This run uses the ASAP7 PDK with modified .lib files. The gates' delay, capacitance and power values were changed, so the results differ from those of the original ASAP7. The other PDK files (.lef, .gds, wire RC) are unchanged.

### config.mk
export PLATFORM = asap7
export DESIGN_NAME = tug_scoreboard_flat
export DESIGN_NICKNAME = d
export VERILOG_FILES = /design/src/rtl/tug_scoreboard_if.sv /design/src/rtl/tug_scoreboard.sv /design/src/flat_wrapper.sv
export SDC_FILE = /design/constraint.sdc
export NUM_CORES = 1
export LEC_CHECK = 0
export BUFFER_PORTS_ARGS = -buffer_cell BUFx3_ASAP7_75t_R
export CAP_MARGIN = 40
export CORE_UTILIZATION = 45
export CORNER = TC
export CTS_BUF_LIST = BUFx16f_ASAP7_75t_R
export DETAILED_ROUTE_END_ITERATION = 10
export PLACE_DENSITY = 0.7
export SYNTH_ARGS = -nofsm -noshare
export SYNTH_HDL_FRONTEND = slang
export SYNTH_SLANG_ARGS = --single-unit
export TC_NLDM_LIB_FILES = /design/modified/asap7sc7p5t_AO_RVT_TT_nldm_211120.lib /design/modified/asap7sc7p5t_INVBUF_RVT_TT_nldm_220122.lib /design/modified/asap7sc7p5t_OA_RVT_TT_nldm_211120.lib /design/modified/asap7sc7p5t_SIMPLE_RVT_TT_nldm_211120.lib /design/modified/asap7sc7p5t_SEQ_RVT_TT_nldm_220123.lib
export TNS_END_PERCENT = 5
### constraint.sdc
# times in ps, capacitances in fF
create_clock -name clk -period 340 [get_ports clk]
set_clock_uncertainty 10 [all_clocks]
set_input_delay 68 -clock clk [delete_from_list [all_inputs] [get_ports clk]]
set_output_delay 68 -clock clk [all_outputs]
set_load 1 [all_outputs]
### src/rtl/tug_scoreboard_if.sv
// Scoreboard port bundle: playfield win flags and restart in, round reset,
// scores, seven-segment digits and match status out.
// master = side that drives winner/restart (playfield + match control), slave = scoreboard.
interface tug_scoreboard_if;
  logic [1:0] winner;        // 2'b10 left won, 2'b01 right won, else no winner
  logic       restart;       // start a new match (only acted on once the match is over)
  logic       round_reset;   // registered reset to the playfield
  logic [2:0] score_left;
  logic [2:0] score_right;
  logic [6:0] hex_left;      // active-low {g,f,e,d,c,b,a}
  logic [6:0] hex_right;     // active-low {g,f,e,d,c,b,a}
  logic       match_over;
  logic [1:0] match_winner;  // same encoding as winner, 2'b00 until decided

  modport master (
    output winner, restart,
    input  round_reset, score_left, score_right, hex_left, hex_right,
           match_over, match_winner
  );

  modport slave (
    input  winner, restart,
    output round_reset, score_left, score_right, hex_left, hex_right,
           match_over, match_winner
  );
endinterface

### src/rtl/tug_scoreboard.sv
// Purpose: tug-of-war match scoreboard; counts round wins, resets the playfield between rounds.
// Latency: a valid winner updates the score 1 cycle later; the playfield is back in play HOLD_CYCLES+2 cycles after the win.
// Backpressure: none; winner is a level flag consumed once per round, ignored outside PLAY.
//
// Ports: clk, reset_n (async active-low), sb (tug_scoreboard_if.slave):
//   in  winner[1:0], restart
//   out round_reset, score_left[2:0], score_right[2:0], hex_left[6:0], hex_right[6:0],
//       match_over, match_winner[1:0]
// Optional: define TUG_SCOREBOARD_FLASH_EN to flash the winner's digit while the match is over
//   (half-period FLASH_DIV cycles).
module tug_scoreboard #(
  parameter int HOLD_CYCLES = 4,  // 1..255
  parameter int MAX_SCORE   = 7,  // 1..7
  parameter int FLASH_DIV   = 8   // 1..255
) (
  input  logic            clk,
  input  logic            reset_n,
  tug_scoreboard_if.slave sb
);

  if (HOLD_CYCLES < 1 || HOLD_CYCLES > 255) begin : g_bad_hold
    $error("tug_scoreboard: HOLD_CYCLES out of range 1..255");
  end
  if (MAX_SCORE < 1 || MAX_SCORE > 7) begin : g_bad_max
    $error("tug_scoreboard: MAX_SCORE out of range 1..7");
  end
  if (FLASH_DIV < 1 || FLASH_DIV > 255) begin : g_bad_flash
    $error("tug_scoreboard: FLASH_DIV out of range 1..255");
  end

  localparam logic [2:0] MAX_S     = 3'(MAX_SCORE);
  localparam logic [7:0] HOLD_LOAD = 8'(HOLD_CYCLES - 1);

  typedef enum logic [1:0] {
    ST_CLEAR = 2'd0,
    ST_PLAY  = 2'd1,
    ST_HOLD  = 2'd2,
    ST_OVER  = 2'd3
  } state_t;

  state_t     state;
  state_t     state_nxt;
  logic       armed;           // low only until the first edge after reset release
  logic       round_reset_q;
  logic       round_reset_d;
  logic       match_over_q;
  logic       match_over_d;
  logic [2:0] score_left_q;
  logic [2:0] score_right_q;
  logic [7:0] hold_cnt;
  logic [1:0] side_q;          // winner code of the round being held
  logic [1:0] match_winner_q;

  logic win_left;
  logic win_right;
  logic hold_done;
  logic side_at_max;
  logic restart_go;
  logic blank_left;
  logic blank_right;

  assign win_left    = (state == ST_PLAY) && (sb.winner == 2'b10);
  assign win_right   = (state == ST_PLAY) && (sb.winner == 2'b01);
  assign hold_done   = (state == ST_HOLD) && (hold_cnt == 8'd0);
  assign side_at_max = (side_q == 2'b10) ? (score_left_q == MAX_S) : (score_right_q == MAX_S);
  assign restart_go  = (state == ST_OVER) && sb.restart;

  // State register, plus the flopped outputs that follow the next state so
  // round_reset/match_over never glitch from a state decode.
  always_ff @(posedge clk or negedge reset_n) begin
    if (!reset_n) begin
      state         <= ST_CLEAR;
      armed         <= 1'b0;
      round_reset_q <= 1'b1;
      match_over_q  <= 1'b0;
    end else begin
      state         <= state_nxt;
      armed         <= 1'b1;
      round_reset_q <= round_reset_d;
      match_over_q  <= match_over_d;
    end
  end

  // Next-state logic. CLEAR waits for 'armed' so the playfield sees a full
  // round_reset cycle after reset release; afterwards CLEAR is one cycle.
  always_comb begin
    state_nxt = state;
    case (state)
      ST_CLEAR: if (armed) state_nxt = ST_PLAY;
      ST_PLAY:  if (win_left || win_right) state_nxt = ST_HOLD;
      ST_HOLD:  if (hold_done) state_nxt = side_at_max ? ST_OVER : ST_CLEAR;
      ST_OVER:  if (sb.restart) state_nxt = ST_CLEAR;
      default:  state_nxt = ST_CLEAR;
    endcase
  end

  // Output logic: next values of the registered outputs.
  always_comb begin
    round_reset_d = 1'b0;
    match_over_d  = 1'b0;
    if (state_nxt == ST_CLEAR || state_nxt == ST_OVER) begin
      round_reset_d = 1'b1;
    end
    if (state_nxt == ST_OVER) begin
      match_over_d = 1'b1;
    end
  end

  // Score, hold timer and match result.
  always_ff @(posedge clk or negedge reset_n) begin
    if (!reset_n) begin
      score_left_q   <= 3'd0;
      score_right_q  <= 3'd0;
      hold_cnt       <= 8'd0;
      side_q         <= 2'b00;
      match_winner_q <= 2'b00;
    end else if (restart_go) begin
      score_left_q   <= 3'd0;
      score_right_q  <= 3'd0;
      match_winner_q <= 2'b00;
    end else if (win_left || win_right) begin
      // Saturation is a guard only: the match ends before a side can exceed MAX_SCORE.
      if (win_left && score_left_q != MAX_S) begin
        score_left_q <= score_left_q + 3'd1;
      end
      if (win_right && score_right_q != MAX_S) begin
        score_right_q <= score_right_q + 3'd1;
      end
      side_q   <= sb.winner;
      hold_cnt <= HOLD_LOAD;
    end else if (state == ST_HOLD) begin
      if (hold_cnt != 8'd0) begin
        hold_cnt <= hold_cnt - 8'd1;
      end else if (side_at_max) begin
        match_winner_q <= side_q;
      end
    end
  end

`ifdef TUG_SCOREBOARD_FLASH_EN
  // Flash timer runs only in OVER; held at zero elsewhere so the winner's
  // digit always starts visible on entry to OVER.
  logic [7:0] flash_cnt;
  logic       flash_blank;

  always_ff @(posedge clk or negedge reset_n) begin
    if (!reset_n) begin
      flash_cnt   <= 8'd0;
      flash_blank <= 1'b0;
    end else if (state != ST_OVER || sb.restart) begin
      flash_cnt   <= 8'd0;
      flash_blank <= 1'b0;
    end else if (flash_cnt == 8'(FLASH_DIV - 1)) begin
      flash_cnt   <= 8'd0;
      flash_blank <= ~flash_blank;
    end else begin
      flash_cnt <= flash_cnt + 8'd1;
    end
  end

  assign blank_left  = flash_blank && (match_winner_q == 2'b10);
  assign blank_right = flash_blank && (match_winner_q == 2'b01);
`else
  assign blank_left  = 1'b0;
  assign blank_right = 1'b0;
`endif

  // Active-low {g,f,e,d,c,b,a}.
  function automatic logic [6:0] seg7(input logic [2:0] v);
    logic [6:0] s;
    case (v)
      3'd0:    s = 7'b1000000;
      3'd1:    s = 7'b1111001;
      3'd2:    s = 7'b0100100;
      3'd3:    s = 7'b0110000;
      3'd4:    s = 7'b0011001;
      3'd5:    s = 7'b0010010;
      3'd6:    s = 7'b0000010;
      default: s = 7'b1111000;
    endcase
    return s;
  endfunction

  assign sb.round_reset  = round_reset_q;
  assign sb.match_over   = match_over_q;
  assign sb.match_winner = match_winner_q;
  assign sb.score_left   = score_left_q;
  assign sb.score_right  = score_right_q;
  assign sb.hex_left     = blank_left  ? 7'b1111111 : seg7(score_left_q);
  assign sb.hex_right    = blank_right ? 7'b1111111 : seg7(score_right_q);

endmodule

### src/flat_wrapper.sv
// flat-port wrapper written by rule: the top's interface ports become plain ports
module tug_scoreboard_flat 
#(
  parameter int HOLD_CYCLES = 4,           
  parameter int MAX_SCORE   = 7,         
  parameter int FLASH_DIV   = 8            
)
  (clk, reset_n, sb_winner, sb_restart, sb_round_reset, sb_score_left, sb_score_right, sb_hex_left, sb_hex_right, sb_match_over, sb_match_winner);
  tug_scoreboard_if sb_i ();
  input  logic clk;
  input  logic reset_n;
  input wire logic [$bits(sb_i.winner)-1:0] sb_winner;
  input wire logic [$bits(sb_i.restart)-1:0] sb_restart;
  output wire logic [$bits(sb_i.round_reset)-1:0] sb_round_reset;
  output wire logic [$bits(sb_i.score_left)-1:0] sb_score_left;
  output wire logic [$bits(sb_i.score_right)-1:0] sb_score_right;
  output wire logic [$bits(sb_i.hex_left)-1:0] sb_hex_left;
  output wire logic [$bits(sb_i.hex_right)-1:0] sb_hex_right;
  output wire logic [$bits(sb_i.match_over)-1:0] sb_match_over;
  output wire logic [$bits(sb_i.match_winner)-1:0] sb_match_winner;
  assign sb_i.winner = sb_winner;
  assign sb_i.restart = sb_restart;
  assign sb_round_reset = sb_i.round_reset;
  assign sb_score_left = sb_i.score_left;
  assign sb_score_right = sb_i.score_right;
  assign sb_hex_left = sb_i.hex_left;
  assign sb_hex_right = sb_i.hex_right;
  assign sb_match_over = sb_i.match_over;
  assign sb_match_winner = sb_i.match_winner;
  tug_scoreboard #(.HOLD_CYCLES(HOLD_CYCLES), .MAX_SCORE(MAX_SCORE), .FLASH_DIV(FLASH_DIV)) u_core (.clk(clk), .reset_n(reset_n), .sb(sb_i));
endmodule
### asap7_excerpts/config.mk
# Excerpt of asap7/config.mk
# A value set with ?= is a default, which the design's own settings replace.
export DONT_USE_CELLS          = *x1p*_ASAP7* *xp*_ASAP7*
export DONT_USE_CELLS          += SDF* ICG*
export IO_PLACER_H             ?= M4
export IO_PLACER_V             ?= M5
export MIN_ROUTING_LAYER       ?= M2
export MIN_CLK_ROUTING_LAYER   ?= M4
export MAX_ROUTING_LAYER       ?= M7
### asap7_excerpts/tech.lef
# Excerpt of asap7/lef/asap7_tech_1x_201209.lef
LAYER M2
  TYPE ROUTING ;
  DIRECTION HORIZONTAL ;
  WIDTH 0.018 ;
  PITCH 0.045 0.036 ;
END M2
LAYER M3
  TYPE ROUTING ;
  DIRECTION VERTICAL ;
  PITCH 0.036 ;
  WIDTH 0.018 ;
END M3
LAYER M4
  TYPE ROUTING ;
  DIRECTION HORIZONTAL ;
  PITCH 0.048 ;
  WIDTH 0.024 ;
END M4
LAYER M5
  TYPE ROUTING ;
  DIRECTION VERTICAL ;
  PITCH 0.048 ;
  WIDTH 0.024 ;
END M5
LAYER M6
  TYPE ROUTING ;
  DIRECTION HORIZONTAL ;
  PITCH 0.064 ;
  WIDTH 0.032 ;
END M6
LAYER M7
  TYPE ROUTING ;
  DIRECTION VERTICAL ;
  PITCH 0.064 ;
  WIDTH 0.032 ;
  TYPE ROUTING ;
  DIRECTION VERTICAL ;
END M7
# Excerpt of asap7/lef/asap7sc7p5t_28_R_1x_220121a.lef
SITE asap7sc7p5t
  CLASS CORE ;
  SIZE 0.054 BY 0.270 ;
END asap7sc7p5t
### asap7_excerpts/setRC.tcl
# Excerpt of asap7/setRC.tcl
# kohm/um and fF/um, for estimates until the routed wires are extracted.
set_layer_rc -layer M2 -resistance 4.62311E-02 -capacitance 1.84542E-01
set_layer_rc -layer M3 -resistance 3.63251E-02 -capacitance 1.53955E-01
set_layer_rc -layer M4 -resistance 2.03083E-02 -capacitance 1.89434E-01
set_layer_rc -layer M5 -resistance 1.93005E-02 -capacitance 1.71593E-01
set_layer_rc -layer M6 -resistance 1.18619E-02 -capacitance 1.76146E-01
set_layer_rc -layer M7 -resistance 1.25311E-02 -capacitance 1.47030E-01
set_wire_rc -signal -resistance 3.23151E-02 -capacitance 1.73323E-01
set_wire_rc -clock -resistance 5.13971E-02 -capacitance 1.44549E-01
### asap7_excerpts/modified/cells.lib
/* modified .lib: these are not the original PDK's values */
/* An excerpt, not the whole library; the values are the modified ones that the flow read. It holds,
   for a selection of cell families, the type with the most total area after synthesis (run 1). Some
   cells of the worst setup path after synthesis (run 1) are included. Some of that path's arcs have
   their delay table, with only the index points near the path's slews and loads. Where several
   tables fit an arc's edges, the slowest sets its delay; tables that set no delay on this path are
   left out. The other tables are samples, cut to their first index points. Units and nominal
   conditions, the same in each file, are given once. Everything else is left out. */
/* /design/modified/asap7sc7p5t_AO_RVT_TT_nldm_211120.lib (modified) */
library (asap7sc7p5t_AO_RVT_TT_nldm_211120) {
  delay_model : table_lookup;
  capacitive_load_unit (1,ff);
  leakage_power_unit : "1pW";
  time_unit : "1ps";
  voltage_unit : "1V";
  nom_voltage : 0.7;
  lu_table_template (delay_template_7x7_x1) {
    variable_1 : input_net_transition;
    variable_2 : total_output_net_capacitance;
  }
  power_lut_template (power_template_7x7_x1) {
    variable_1 : input_transition_time;
    variable_2 : total_output_net_capacitance;
  }
  cell (AO21x1_ASAP7_75t_R) {
    area : 0.08748;
    leakage_power () {
      value : 82.5064;
    }
    pin (Y) {
      direction : output;
      function : "(A1 * A2) + (B)";
      timing () {
        related_pin : "A1";
        timing_sense : positive_unate;
        timing_type : combinational;
        cell_rise (delay_template_7x7_x1) {
          index_1 ("5, 10");
          index_2 ("0.72, 1.44");
          values ( \
            "15.8188, 18.9236", \
            "16.8699, 19.9732" \
          );
        }
      }
      internal_power () {
        related_pin : "B";
        when : "(!A1 * !A2)";
        rise_power (power_template_7x7_x1) {
          index_1 ("5, 10");
          index_2 ("0.72, 1.44, 2.88");
          values ( \
            "0.135436, 0.140869, 0.145316", \
            "0.129862, 0.134988, 0.139599" \
          );
        }
      }
    }
    pin (A1) {
      direction : input;
      capacitance : 0.461501;
    }
    pin (A2) {
      direction : input;
      capacitance : 0.473117;
    }
    pin (B) {
      direction : input;
      capacitance : 0.473712;
    }
  }
}
/* /design/modified/asap7sc7p5t_INVBUF_RVT_TT_nldm_220122.lib (modified) */
library (asap7sc7p5t_INVBUF_RVT_TT_nldm_211120) {
  lu_table_template (delay_template_7x7_x1) {
    variable_1 : input_net_transition;
    variable_2 : total_output_net_capacitance;
  }
  power_lut_template (power_template_7x7_x1) {
    variable_1 : input_transition_time;
    variable_2 : total_output_net_capacitance;
  }
  cell (BUFx2_ASAP7_75t_R) {
    area : 0.0729;
    leakage_power () {
      value : 83.2199;
    }
    pin (Y) {
      direction : output;
      function : "A";
      timing () {
        related_pin : "A";
        timing_sense : positive_unate;
        timing_type : combinational;
        cell_rise (delay_template_7x7_x1) {
          index_1 ("5, 10, 20");
          index_2 ("1.44, 2.88");
          values ( \
            "18.6816, 22.3392", \
            "20.6426, 24.2234", \
            "24.2064, 27.8114" \
          );
        }
      }
    }
    pin (A) {
      direction : input;
      capacitance : 0.470166;
    }
  }
  cell (INVx1_ASAP7_75t_R) {
    area : 0.04374;
    leakage_power () {
      value : 56.2747;
    }
    pin (Y) {
      direction : output;
      function : "!A";
      timing () {
        related_pin : "A";
        timing_sense : negative_unate;
        timing_type : combinational;
        cell_rise (delay_template_7x7_x1) {
          index_1 ("5, 10");
          index_2 ("0.72, 1.44, 2.88");
          values ( \
            "6.83808, 9.74284, 15.4197", \
            "8.61237, 11.4997, 17.1398" \
          );
        }
      }
      internal_power () {
        related_pin : "A";
        rise_power (power_template_7x7_x1) {
          index_1 ("5, 10, 20");
          index_2 ("0.72, 1.44");
          values ( \
            "0.186011, 0.190878", \
            "0.177843, 0.182434", \
            "0.174978, 0.177881" \
          );
        }
      }
    }
    pin (A) {
      direction : input;
      capacitance : 0.588932;
    }
  }
}
/* /design/modified/asap7sc7p5t_OA_RVT_TT_nldm_211120.lib (modified) */
library (asap7sc7p5t_OA_RVT_TT_nldm_211120) {
  lu_table_template (delay_template_7x7_x1) {
    variable_1 : input_net_transition;
    variable_2 : total_output_net_capacitance;
  }
  cell (OA211x2_ASAP7_75t_R) {
    area : 0.11664;
    leakage_power () {
      value : 158.446;
    }
    pin (Y) {
      direction : output;
      function : "(A1 * B * C) + (A2 * B * C)";
    }
    pin (A1) {
      direction : input;
      capacitance : 0.551544;
    }
    pin (A2) {
      direction : input;
      capacitance : 0.584106;
    }
    pin (B) {
      direction : input;
      capacitance : 0.445008;
    }
    pin (C) {
      direction : input;
      capacitance : 0.457033;
    }
  }
  cell (OAI21x1_ASAP7_75t_R) {
    area : 0.11664;
    pin (Y) {
      direction : output;
      function : "(!A1 * !A2) + (!B)";
      timing () {
        related_pin : "B";
        timing_sense : negative_unate;
        timing_type : combinational;
        when : "(!A1 * A2)";
        cell_fall (delay_template_7x7_x1) {
          index_1 ("20, 40");
          index_2 ("1.44, 2.88, 5.76");
          values ( \
            "19.8083, 25.5724, 36.3866", \
            "25.6654, 33.0825, 45.3875" \
          );
        }
      }
    }
    pin (A1) {
      direction : input;
      capacitance : 1.25701;
    }
    pin (A2) {
      direction : input;
      capacitance : 1.07632;
    }
    pin (B) {
      direction : input;
      capacitance : 1.41328;
    }
  }
}
/* /design/modified/asap7sc7p5t_SIMPLE_RVT_TT_nldm_211120.lib (modified) */
library (asap7sc7p5t_SIMPLE_RVT_TT_nldm_211120) {
  lu_table_template (delay_template_7x7_x1) {
    variable_1 : input_net_transition;
    variable_2 : total_output_net_capacitance;
  }
  cell (AND3x1_ASAP7_75t_R) {
    area : 0.08748;
    leakage_power () {
      value : 76.5776;
    }
    pin (Y) {
      direction : output;
      function : "(A * B * C)";
    }
    pin (A) {
      direction : input;
      capacitance : 0.471804;
    }
    pin (B) {
      direction : input;
      capacitance : 0.442412;
    }
    pin (C) {
      direction : input;
      capacitance : 0.441832;
    }
  }
  cell (AND4x2_ASAP7_75t_R) {
    area : 0.11664;
    pin (Y) {
      direction : output;
      function : "(A * B * C * D)";
      timing () {
        related_pin : "A";
        timing_sense : positive_unate;
        timing_type : combinational;
        cell_rise (delay_template_7x7_x1) {
          index_1 ("40, 80, 160");
          index_2 ("2.88, 5.76");
          values ( \
            "73.2106, 85.1354", \
            "87.3282, 99.5121", \
            "107.965, 120.109" \
          );
        }
      }
      timing () {
        related_pin : "D";
        timing_sense : positive_unate;
        timing_type : combinational;
        cell_rise (delay_template_7x7_x1) {
          index_1 ("20, 40, 80");
          index_2 ("1.44, 2.88");
          values ( \
            "59.8678, 67.2614", \
            "64.1523, 71.5489", \
            "70.8939, 78.4769" \
          );
        }
      }
    }
    pin (A) {
      direction : input;
      capacitance : 0.475282;
    }
    pin (B) {
      direction : input;
      capacitance : 0.440924;
    }
    pin (C) {
      direction : input;
      capacitance : 0.438946;
    }
    pin (D) {
      direction : input;
      capacitance : 0.452653;
    }
  }
  cell (MAJx2_ASAP7_75t_R) {
    area : 0.13122;
    leakage_power () {
      value : 133.716;
    }
    pin (Y) {
      direction : output;
      function : "(A * B) + (A * C) + (B * C)";
      timing () {
        related_pin : "A";
        timing_sense : positive_unate;
        timing_type : combinational;
        cell_rise (delay_template_7x7_x1) {
          index_1 ("5, 10");
          index_2 ("1.44, 2.88");
          values ( \
            "30.7472, 36.2032", \
            "32.8402, 38.2853" \
          );
        }
      }
    }
    pin (A) {
      direction : input;
      capacitance : 0.579689;
    }
    pin (B) {
      direction : input;
      capacitance : 1.09388;
    }
    pin (C) {
      direction : input;
      capacitance : 0.93024;
    }
  }
  cell (NAND2x1_ASAP7_75t_R) {
    area : 0.08748;
    leakage_power () {
      value : 92.1479;
    }
    pin (Y) {
      direction : output;
      function : "(!A) + (!B)";
    }
    pin (A) {
      direction : input;
      capacitance : 0.81195;
    }
    pin (B) {
      direction : input;
      capacitance : 0.812071;
    }
  }
  cell (NAND2x2_ASAP7_75t_R) {
    area : 0.1458;
    pin (Y) {
      direction : output;
      function : "(!A) + (!B)";
      timing () {
        related_pin : "A";
        timing_sense : negative_unate;
        timing_type : combinational;
        cell_rise (delay_template_7x7_x1) {
          index_1 ("40, 80");
          index_2 ("1.44, 2.88");
          values ( \
            "33.6927, 40.2006", \
            "45.9558, 55.1433" \
          );
        }
      }
    }
    pin (A) {
      direction : input;
      capacitance : 1.57608;
    }
    pin (B) {
      direction : input;
      capacitance : 1.67241;
    }
  }
  cell (NOR2x1_ASAP7_75t_R) {
    area : 0.08748;
    leakage_power () {
      value : 56.6233;
    }
    pin (Y) {
      direction : output;
      function : "(!A * !B)";
      timing () {
        related_pin : "A";
        timing_sense : negative_unate;
        timing_type : combinational;
        cell_rise (delay_template_7x7_x1) {
          index_1 ("5, 10");
          index_2 ("0.72, 1.44");
          values ( \
            "14.434, 18.7974", \
            "16.7724, 21.1703" \
          );
        }
      }
    }
    pin (A) {
      direction : input;
      capacitance : 0.971319;
    }
    pin (B) {
      direction : input;
      capacitance : 0.986665;
    }
  }
  cell (OR4x1_ASAP7_75t_R) {
    area : 0.10206;
    leakage_power () {
      value : 71.0615;
    }
    pin (Y) {
      direction : output;
      function : "(A) + (B) + (C) + (D)";
      timing () {
        related_pin : "A";
        timing_sense : positive_unate;
        timing_type : combinational;
        cell_rise (delay_template_7x7_x1) {
          index_1 ("5, 10");
          index_2 ("0.72, 1.44, 2.88");
          values ( \
            "14.0364, 17.2247, 23.2806", \
            "15.7991, 18.9723, 25.0338" \
          );
        }
      }
    }
    pin (A) {
      direction : input;
      capacitance : 0.548481;
    }
    pin (B) {
      direction : input;
      capacitance : 0.507707;
    }
    pin (C) {
      direction : input;
      capacitance : 0.503955;
    }
    pin (D) {
      direction : input;
      capacitance : 0.521853;
    }
  }
  cell (TIEHIx1_ASAP7_75t_R) {
    area : 0.04374;
    leakage_power () {
      value : 0.68393;
    }
    pin (H) {
      direction : output;
      function : "1";
    }
  }
  cell (XNOR2x2_ASAP7_75t_R) {
    area : 0.16038;
    leakage_power () {
      value : 245.998;
    }
    pin (Y) {
      direction : output;
      function : "(A * B) + (!A * !B)";
      timing () {
        related_pin : "A";
        timing_sense : positive_unate;
        timing_type : combinational;
        when : "B";
        cell_rise (delay_template_7x7_x1) {
          index_1 ("5, 10, 20");
          index_2 ("1.44, 2.88, 5.76");
          values ( \
            "25.6957, 30.0322, 37.4794", \
            "27.0505, 31.3865, 38.8352", \
            "29.6885, 34.0101, 41.431" \
          );
        }
      }
    }
    pin (A) {
      direction : input;
      capacitance : 1.05047;
    }
    pin (B) {
      direction : input;
      capacitance : 1.01558;
    }
  }
}
/* /design/modified/asap7sc7p5t_SEQ_RVT_TT_nldm_220123.lib (modified) */
library (asap7sc7p5t_SEQ_RVT_TT_nldm_220123) {
  lu_table_template (delay_template_7x7) {
    variable_1 : input_net_transition;
    variable_2 : total_output_net_capacitance;
  }
  power_lut_template (passive_power_template_7x1) {
    variable_1 : input_transition_time;
  }
  cell (DFFASRHQNx1_ASAP7_75t_R) {
    area : 0.37908;
    leakage_power () {
      value : 277.013;
    }
    pin (QN) {
      direction : output;
      function : "IQN";
      timing () {
        related_pin : "CLK";
        timing_sense : non_unate;
        timing_type : rising_edge;
        cell_rise (delay_template_7x7) {
          index_1 ("5, 10");
          index_2 ("1.44, 2.88, 5.76");
          values ( \
            "84.1442, 96.8524, 117.872", \
            "86.7114, 99.4283, 120.449" \
          );
        }
      }
    }
    pin (CLK) {
      direction : input;
      capacitance : 0.374948;
      internal_power () {
        when : "(!D * !RESETN * !SETN * !QN)";
        rise_power (passive_power_template_7x1) {
          index_1 ("5, 10, 20");
          values ( \
            "0.309736, 0.306365, 0.300704" \
          );
        }
      }
    }
    pin (D) {
      direction : input;
      capacitance : 0.45496;
    }
    pin (RESETN) {
      direction : input;
      capacitance : 0.59923;
    }
    pin (SETN) {
      direction : input;
      capacitance : 0.874355;
    }
    ff (IQN,IQNN) {
      clear : "!SETN";
      clocked_on : "CLK";
      next_state : "!D";
      preset : "!RESETN";
    }
  }
}
The following results are with the modified .lib, not the original.
==> Yosys cells after proc, flatten, opt, wreduce, memory -nomap -nowiden <==
Cells that the tools add are included.
{ "word_totals": {"register_bits": 23, "inputBits": 5, "output_inout_bits": 24, "wordCells": 89} }
{ "op_classes": {"n_mux": 25, "addsub": 3, "eq_ne": 25, "reduce_logical": 26, "bitwise": 1} }
{ "ops": {"columns": ["op", "count"], "rows": [
  ["7-bit case mux with 7 select lines", 2],
  ["3-bit equality test (second input constant)", 8],
  ["8-bit 2-to-1 mux", 3],
  ["2-bit 2-to-1 mux", 10],
  ["3-bit 2-to-1 mux", 6],
  ["2-bit nonzero test", 7],
  ["3-bit by 2-bit equality test with 1-bit output (second input constant)", 4],
  ["2-bit equality test (second input constant)", 5],
  ["8-bit logical NOT", 1],
  ["2-bit case mux with 4 select lines", 1],
  ["8-bit nonzero test", 1],
  ["8-bit by 1-bit subtractor with 8-bit output (second input constant)", 1],
  ["3-bit by 1-bit adder with 3-bit output (second input constant)", 2],
  ["3-bit by 1-bit equality test with 1-bit output (second input constant)", 2],
  ["1-bit logical AND", 6],
  ["3-bit logical NOT", 2],
  ["3-bit != test (second input constant)", 2],
  ["2-bit AND reduction", 3],
  ["2-bit by 1-bit equality test with 1-bit output (second input constant)", 2],
  ["2-bit logical NOT", 2],
  ["2-bit by 1-bit != test with 1-bit output (second input constant)", 2],
  ["4-bit AND reduction", 1],
  ["1-bit 2-to-1 mux", 3],
  ["3-bit AND reduction", 1],
  ["other kinds (2)", 3]
]} }

==> Depth between registers and ports, before layout <==
Gate-level depths: netlist (run 1).
{ "depth": {"ltp_word": 8, "mapped_depth": 6, "ltp_nobuf": 4} }

==> Worst setup path after synthesis (run 1) <==
Ideal clock, no wire load.
{ "synth_timing": {"path_type": "reg2reg", "startpoint": "register u_core.hold_cnt[1]", "endpoint": "register u_core.match_over_q, in the netlist u_core.sb.match_over", "path_stages_with_launch": 5, "arrival_ps": 327.6, "period_less_slack_ps": 375.3, "slack_ps": -35.3, "required_ps": 292.4, "cell_sequence": "DFFASRHQNx1 -> AND4x2 -> AND4x2 -> OAI21x1 -> NAND2x2"} }
{ "synth_between": {"elab_chain_len": 6} }
{ "synth_rtl": {"columns": ["item", "line", "rtl"], "rows": [
  ["start: declaration", "tug_scoreboard.sv:50", "logic [7:0] hold_cnt;"],
  ["start signal: assignment", "tug_scoreboard.sv:133", "hold_cnt <= hold_cnt - 8'd1;"],
  ["8-bit logical NOT", "tug_scoreboard.sv:64", "assign hold_done = (state == ST_HOLD) && (hold_cnt == 8'd0);"],
  ["1-bit logical AND", "tug_scoreboard.sv:64", null],
  ["2-bit 2-to-1 mux", "tug_scoreboard.sv:91", "ST_HOLD: if (hold_done) state_nxt = side_at_max ? ST_OVER : ST_CLEAR;"],
  ["2-bit case mux with 4 select lines", "tug_scoreboard.sv:88", "case (state)"],
  ["2-bit equality test", "tug_scoreboard.sv:104", "if (state_nxt == ST_OVER) begin"],
  ["1-bit 2-to-1 mux", "tug_scoreboard.sv:104", null],
  ["via u_core.match_over_d", "tug_scoreboard.sv:47", "logic match_over_d;"],
  ["end signal: assignment", "tug_scoreboard.sv:80", "match_over_q <= match_over_d;"],
  ["end: declaration", "tug_scoreboard.sv:46", "logic match_over_q;"]
]} }
The timed path passes the listed nets, and every way through them passes these cells.
A chain may end at the register's enable or synchronous reset.

==> Worst setup path after layout (run 1) <==
{ "layout_timing": {"startpoint": "register u_core.score_right_q[0], in the netlist u_core.sb.score_right[0]", "endpoint": "output sb_hex_right[3]"} }
{ "layout_between": {"elab_chain_len": 2} }
{ "layout_rtl": {"columns": ["item", "line", "rtl"], "rows": [
  ["start: declaration", "tug_scoreboard.sv:49", "logic [2:0] score_right_q;"],
  ["start signal: assignment", "tug_scoreboard.sv:127", "score_right_q <= score_right_q + 3'd1;"],
  ["3-bit equality test (tied with other cells)", "tug_scoreboard.sv:171", "case (v)"],
  ["7-bit case mux with 7 select lines *", "tug_scoreboard.sv:171", null],
  ["end: declaration", "flat_wrapper.sv:18", "output wire logic [$bits(sb_i.hex_right)-1:0] sb_hex_right;"]
]} }
Mark *: on every way between the ends. The rest lies on a longest branch, timed or not.

==> The excerpt's cells in the synthesized netlist (run 1) <==
{ "synth_cells_by_type": {"columns": ["cell", "count", "area_um2"], "rows": [
  ["DFFASRHQNx1", 23, 8.719],
  ["AO21x1", 16, 1.400],
  ["INVx1", 21, 0.919],
  ["AND3x1", 9, 0.787],
  ["BUFx2", 9, 0.656],
  ["XNOR2x2", 4, 0.642],
  ["OR4x1", 6, 0.612],
  ["NOR2x1", 6, 0.525],
  ["OA211x2", 4, 0.467],
  ["OAI21x1", 4, 0.467],
  ["NAND2x1", 5, 0.437],
  ["AND4x2", 3, 0.350],
  ["MAJx2", 2, 0.262],
  ["NAND2x2", 1, 0.146],
  ["TIEHIx1", 1, 0.044],
  ["other types (14)", 37, 4.564],
  ["all cells", 151, 20.995]
]} }

==> Cell delays on the worst setup path before layout (run 1) <==
Ideal clock, no wire load.
{ "synth_path_start": {"path_type": "reg2reg", "launch_clock_arrival_ps": 0.0} }
{ "synth_path_arcs": {"columns": ["cell", "arc", "edge_in_out", "in_slew_ps", "fanout", "output_load_fF", "cell_delay_ps", "out_arrival_ps"], "rows": [
  ["DFFASRHQNx1", "CLK to QN", "rise to rise", 0.0, 6, 4.10, 103.2, 103.2],
  ["AND4x2", "A to Y", "rise to rise", 73.7, 5, 3.12, 86.1, 189.3],
  ["AND4x2", "D to Y", "rise to rise", 40.3, 3, 2.30, 68.6, 257.9],
  ["OAI21x1", "B to Y", "rise to fall", 34.1, 4, 4.59, 37.9, 295.8],
  ["NAND2x2", "A to Y", "fall to rise", 49.9, 1, 0.45, 31.8, 327.6]
]} }
{ "synth_capture": {"arrival_ps": 327.6, "required_ps": 292.4, "slack_ps": -35.3} }

The following results are with the modified .lib, not the original.
==> summary.md, run 1 <==
| Metric | Value |
|---|---|
| Status | finished clean |
| Netlist cell types | 29 |
| Core area | 45.9 um2 |
| CP max FO | 7 |
| Hold_ws | 9.00 ps |
| Syn_area_per_cell | 0.139 um2 |
| First-pass GRT wire length | 703 um |
| Routed WL | 413 um |
| Post-DP HPWL | 324 um |
| Drt first pass iters | 2 |
| Cts hold-fix bufs | 0 |
| Vias per cell | 5.80 |
| Die height | 8.83 um |
| Pins Over Slew Limit | 0 |
| Max-cap violations | 0 |
| Max Fclk | 2980 MHz |
| CTS Sinks | 23 |
| # DRC | 0 |
| CP Capture Type | output port |
| RSZ-0062 raised after global routing | yes |
| Setup-failing EPs final | 0 |
| WL/cell | 1.47 um |
| Fraction of layout cells with a size suffix above 1 | 0.437 |
| Ranking of synthesized cells by area | DFFASRHQNx1 (42%), AO21x1 (6.7%), INVx1 (4.4%) |
| Antenna Cells | 0 |
| Post-route antenna net violation count | 0 |
| Initial Util | 0.457 |
| Setup ws final | 4.63 ps |
| CTS buffer count | 3 |
| Netlist Area Pre-Place | 21.0 um2 |
| Die area | 78.0 um2 |
| Setup WS pre-CTS | 6.98 ps |
| Clock transition at path regs | 11 ps |
| Io pins | 29 |
| Worst reg-to-reg path cell count | 5 |
| Slew margin rel. | 0.792 |
| Layout Utilization | 0.641 |
| Aggregate global-route resource usage | 0.0697 |
| Worst skew pair latency | 39 ps |
| Hold/Removal Path Class | primary input to asynchronous set/reset pin |
| Overflow after GRT | 0 |
| Peak supply drop | 4.43 mV |
| R2R setup slack | 6 ps |
| Power per standard cell area | 23500 nW/um2 |
| Largest net degree at the start of global routing | 24 |
| Top cell type's share of synthesized area | 0.415 |
| Nets | 237 |
| Leading area contributor after synthesis | DFFASRHQNx1 |
| Least-Margin Pin Slew | 66.6 ps |
| Vias | 1630 |
| Yosys reg bits | 23 |
| Critical Path Source Type | register |
| Deepest clock path buffer count | 2 |
| Final Wtd Congestion | 0.536 |
| WP data arrival | 257 ps |
| Initial drt markers | 26 |
| Worst setup path start | u_core.sb.score_right[0]$_DFFE_PN0P_ |
| Leak | 18.9 nW |
| P&R area growth vs syn | 40.2% |
| Clock tree from TritonCTS | done |
| Seq/Total Area, Yosys | 0.415 |
| FF-to-FF Start | u_core.hold_cnt[3]$_DFFE_PN0P_ |
| Die W | 8.83 um |
| Cells after Synth | 151 |
| Reg2Reg Capture Point | u_core.sb.match_winner[0]$_DFFE_PN0P_ |
| Overall power | 692 uW |
| Max H-tree Level | 1 |
| CP Data Required Time | 262 ps |
| Root Buffer | BUFx16f |
| Crit share post-route | 0.986 |
| I/O Buffers | 28 |
| FP Rows | 25 |
| CP Class | register to output port |
| Final Critical Period | 335 ps |
| Syn. warnings | 1 |
| Hold Vio Cnt, Final | 0 |
| Number of global-route vias before repair | 1554 |
[state kept, by name (all words and copies together), names as in the netlist]
| register | count |
|---|---|
| u_core.armed | 1 |
| u_core.sb.score_left | 3 |
| u_core.sb.score_right | 3 |
| u_core.side_q | 2 |
| u_core.hold_cnt | 8 |
| u_core.sb.match_winner | 2 |
| u_core.state | 2 |
| u_core.sb.round_reset | 1 |
| u_core.sb.match_over | 1 |
[layout make-up]
cell class / instances / area (um2)
fill: 239 / 16.5
multi-input combinational: 97 / 10.7
sequential: 23 / 8.72
timing repair buffer: 62 / 5.48
tap: 50 / 1.46
tie: 24 / 1.05
inverter: 21 / 0.991
clock buffer: 3 / 0.962
clock inverter: 1 / 0.0583
[power breakdown]
group	internal, mW	switching [mW]
clock network	0.0774	0.0262
registers	0.129	0.0163
logic	0.278	0.165
[kinds of logic after synthesis]
group                    share of synthesized area
buffers and inverters                       0.0750
AND/OR/NAND/NOR                              0.247
XOR/XNOR                                    0.0535
other                                      0.00208
flip-flops                                   0.415
adder cells (fa/ha/maj)                     0.0125
AO/OA/AOI/OAI                                0.195
[repair_timing]
action	in CTS	in global routing
gates resized for setup	4	3
setup buffers	5	6
endpoints found under the setup margin	4	7
pin swaps	1	0
[worst max-delay path by stage]
stage	endpoint	slack [ps]	cells past startpoint
2_1_floorplan	u_core.state[0]$_DFF_PN0_	-29	4
3_3_place_gp	u_core.state[0]$_DFF_PN0_	14	4
3_5_place_dp	u_core.hold_cnt[6]$_DFFE_PN0P_	7	4
4_1_cts	sb_hex_right[3]	-3	5
5_1_grt	sb_hex_right[3]	-3	5
6_report	sb_hex_right[3]	5	5
[routing by layer]
metal	up-vias	routed length, um	GRT usage
M5	0	12	0.0234
M3	84	206	0.142
M4	14	39	0.0224
M6	0	0	0
M1	647	-	-
M7	-	0	0
M2	885	154	0.151
[worst max-delay path, stage by stage, from the launching register on]
cell and delay [ps]:
DFFASRHQNx1 89, BUFx3 38, INVx3 13, AND3x1 40, AO21x1 18, BUFx3 18
[stage by stage]
step / TNS (ps) / cells / instance area (um2)
detailed placement: 0 / 266 / 27.3
global placement: 0 / 266 / 27.3
global route: -6.44 / 281 / 29.4
floorplan: -81.3 / 174 / 22.0
finish: 0 / 281 / 29.4
CTS: -5.11 / 275 / 28.9
[placed cells by master (no fill, tap or decap), drive strengths merged]
cell type,instances
NAND2,6
OR4,6
AO211,1
XOR2,3
MAJ,2
OR5,1
NAND3,1
INV,22
OR3,6
OR2,3
AOI21,6
OA211,4
OA21,3
AND5,1
XNOR2,4
AO21,16
AND3,9
AND4,4
TIEHI,24
AOI211,3
BUF,65
NOR2,6
NOR3,2
DFFASRHQN,23
AND2,6
OAI21,4
[synth_stat cells]
cell	count
BUFx2	9
AND2x4	1
TIEHIx1	1
XNOR2x2	4
INVx1	21
NAND3x2	1
XOR2x2	3
OA211x2	4
OA21x2	3
NAND2x2	1
AND4x2	3
AND4x1	1
OR3x1	6
AOI211x1	3
NOR3x1	2
NOR2x1	6
AND3x1	9
AO211x2	1
NAND2x1	5
MAJx2	2
AND2x2	5
AO21x1	16
OR2x2	3
OR5x1	1
AOI21x1	6
OR4x1	6
DFFASRHQNx1	23
OAI21x1	4
AND5x1	1
Note: power is estimated with default switching activity, not from simulation.
==> run 2: changes to the inputs <==
Settings changed: CORE_ASPECT_RATIO set to 1.2.
Clock period 340 ps to 280 ps, I/O delays scaled along.
The following results are with the modified .lib, not the original.
==> run 2 against run 1 <==
- the run now ends with setup timing unresolved
- final area grew 7.6%
- via count grew 5.0%
- routed wire length grew 8.5%
- critical path depth shrank 1
- critical endpoint is now u_core.state[0]$_DFF_PN0_
- highest routed layer unchanged
==> summary.md, run 2 (synthesized netlist as in run 1, its figures left out) <==
| Metric | Value |
|---|---|
| Hold Vio Cnt, Final | 0 (unchanged) |
| Peak supply drop | 5.97 mV (+35%) |
| Final setup TNS | -1052 ps (-1052 ps) |
| CP Data Required Time | 273 ps (+11 ps) |
| Final Wtd Congestion | 0.588 (+9.6%) |
| # DRC | 0 (unchanged) |
| Slew margin rel. | 0.786 (-0.00549) |
| Clock transition at path regs | 11 ps (about the same) |
| Max Fclk | 2970 MHz |
| Fillcell total | 241 (+0.84%) |
| Aggregate global-route resource usage | 0.0735 (+0.00379) |
| Hold/Removal Path Class | primary input to asynchronous set/reset pin |
| Failing checks | setup timing |
| Post-DP HPWL | 347 um (+7.1%) |
| Hold_ws | 13.8 ps (+4.84 ps) |
| Core area | 44.9 um2 (-2.3%) |
| Setup-failing EPs final | 34 (+34) |
| Max-cap violations | 0 (unchanged) |
| Initial Util | 0.468 (+0.0107) |
| Critical Path Source Type | register |
| Deepest clock path buffer count | 2 (unchanged) |
| Worst skew pair latency | 39 ps (about the same) |
| Least-Margin Pin Slew | 68.4 ps (+1.76 ps) |
| Clock tree from TritonCTS | done |
| CP Class | register to register |
| Initial drt markers | 12 (-54%) |
| P&R area growth vs syn | 50.8% |
| Power per standard cell area | 28300 nW/um2 (+20%) |
| Fraction of layout cells with a size suffix above 1 | 0.496 (+0.0587) |
| Vias | 1711 (+5.0%) |
| Largest reg by FF count | u_core.hold_cnt |
| Max H-tree Level | 1 (unchanged) |
| CTS Sinks | 23 (unchanged) |
| RSZ-0062 raised after global routing | yes |
| CP Capture Type | register |
| Leak | 21.5 nW (+14%) |
| Crit share post-route | 1.20 |
| Root Buffer | BUFx16f |
| First-pass GRT wire length | 737 um (+4.8%) |
| Final Critical Period | 337 ps |
| CTS buffer count | 3 (unchanged) |
| Setup ws final | -57.2 ps (-61.9 ps) |
| Max reg flops | 8 (unchanged) |
| Layout Utilization | 0.706 (+0.0647) |
| Non-Filler Instances | 302 (+7.5%) |
| Vias per cell | 5.67 (-2.3%) |
| CP max FO | 3 (-4) |
| Die height | 9.48 um (+7.4%) |
| Most frequent cells in the layout | BUFx3 (71), TIEHIx1 (24), DFFASRHQNx1 (23) |
| Post-route antenna net violation count | 0 (unchanged) |
| Dpl cells | 290 (+9.0%) |
| FP Rows | 27 (+8.0%) |
| Drt first pass iters | 2 (unchanged) |
| Pins Over Slew Limit | 0 (unchanged) |
| Nets | 254 (+7.2%) |
| Setup WS pre-CTS | -50.7 ps (-57.6 ps) |
| I/O Buffers | 28 (unchanged) |
| Number of global-route vias before repair | 1677 (+7.9%) |
| Overflow after GRT | 0 (unchanged) |
| Commonest non-fill, non-tap cell in the layout | BUFx3 |
| Largest net degree at the start of global routing | 24 (unchanged) |
| Antenna Cells | 0 (unchanged) |
| Die area | 78.1 um2 (+0.15%) |
| Routed WL | 448 um (+8.5%) |
| Status | finished, violations left |
| WP data arrival | 330 ps (+73 ps) |
| WL/cell | 1.48 um (+0.93%) |
| Die W | 8.24 um (-6.7%) |
| Io pins | 29 (unchanged) |
[run 2: changes by cell type in the layout (fill, tap and decap cells not counted)]
cell	delta
INVx1	-4
BUFx6f	+6
AND2x2	-1
INVx3	+4
AND3x1	-1
AND2x4	+1
BUFx2	+1
BUFx3	+10
AND3x4	+1
[run 2: through the flow]
step / total power, mW / area, um2
after floorplan: 0.489 / 22.0
after global placement: 0.703 / 29.1
after detailed placement: 0.712 / 29.1
after CTS: 0.864 / 30.9
after global routing: 0.922 / 31.7
final: 0.895 / 31.7
[run 2: layout make-up]
type	count	area (um2)	area share
Tap cell	54	1.57	0.0497
Clock inverter	1	0.0583	0.00184
Clock buffer	3	0.962	0.0304
Sequential cell	23	8.72	0.275
Multi-Input combinational cell	97	10.9	0.344
Inverter	21	1.11	0.0350
Tie cell	24	1.05	0.0331
Timing Repair Buffer	79	7.30	0.231
[run 2: final timing paths]
path / from / end / slack, ps / cells after the start
setup / recovery: u_core.hold_cnt[3]$_DFFE_PN0P_ / u_core.state[0]$_DFF_PN0_ / -57 / 4
hold / removal: reset_n / u_core.hold_cnt[2]$_DFFE_PN0P_ / 14 / 2
setup reg to reg: u_core.hold_cnt[3]$_DFFE_PN0P_ / u_core.state[0]$_DFF_PN0_ / -57 / 4
hold reg to reg: u_core.hold_cnt[7]$_DFFE_PN0P_ / u_core.hold_cnt[7]$_DFFE_PN0P_ / 85 / 2
max in group asynchronous: reset_n / u_core.sb.round_reset$_DFF_PN1_ / 189 / 2
min in group clk: sb_restart / u_core.state[1]$_DFF_PN0_ / 30 / 3
[run 2: timing repair]
item	4_1_cts	5_1_grt
pin swaps	5	7
gates resized for setup	9	14
hold endpoints to repair	22	0
setup buffers	4	3
endpoints found under the setup margin	38	38
hold buffers	1	0
[run 2: worst max-delay path, cell delays in order, from the launching register on]
cell         delay (ps)
DFFASRHQNx1          85
AND4x2               67
AND4x2               67
OAI21x1              31
NAND3x2              39
[run 2: power breakdown]
group	total (mW)	leakage, nW	switching, mW	internal, mW
Combinational	0.592	16.9	0.215	0.377
Sequential	0.177	3.56	0.0209	0.156
Clock	0.125	0.992	0.0315	0.0940
[run 2: layer usage]
layer  vias up  wire length (um)  global-route usage
M1         681                 -                   -
M2         948               162               0.143
M3          73               238               0.161
M4           9                39              0.0319
M5           0                 7              0.0202
M6           0                 0                   0
M7           -                 0                   0
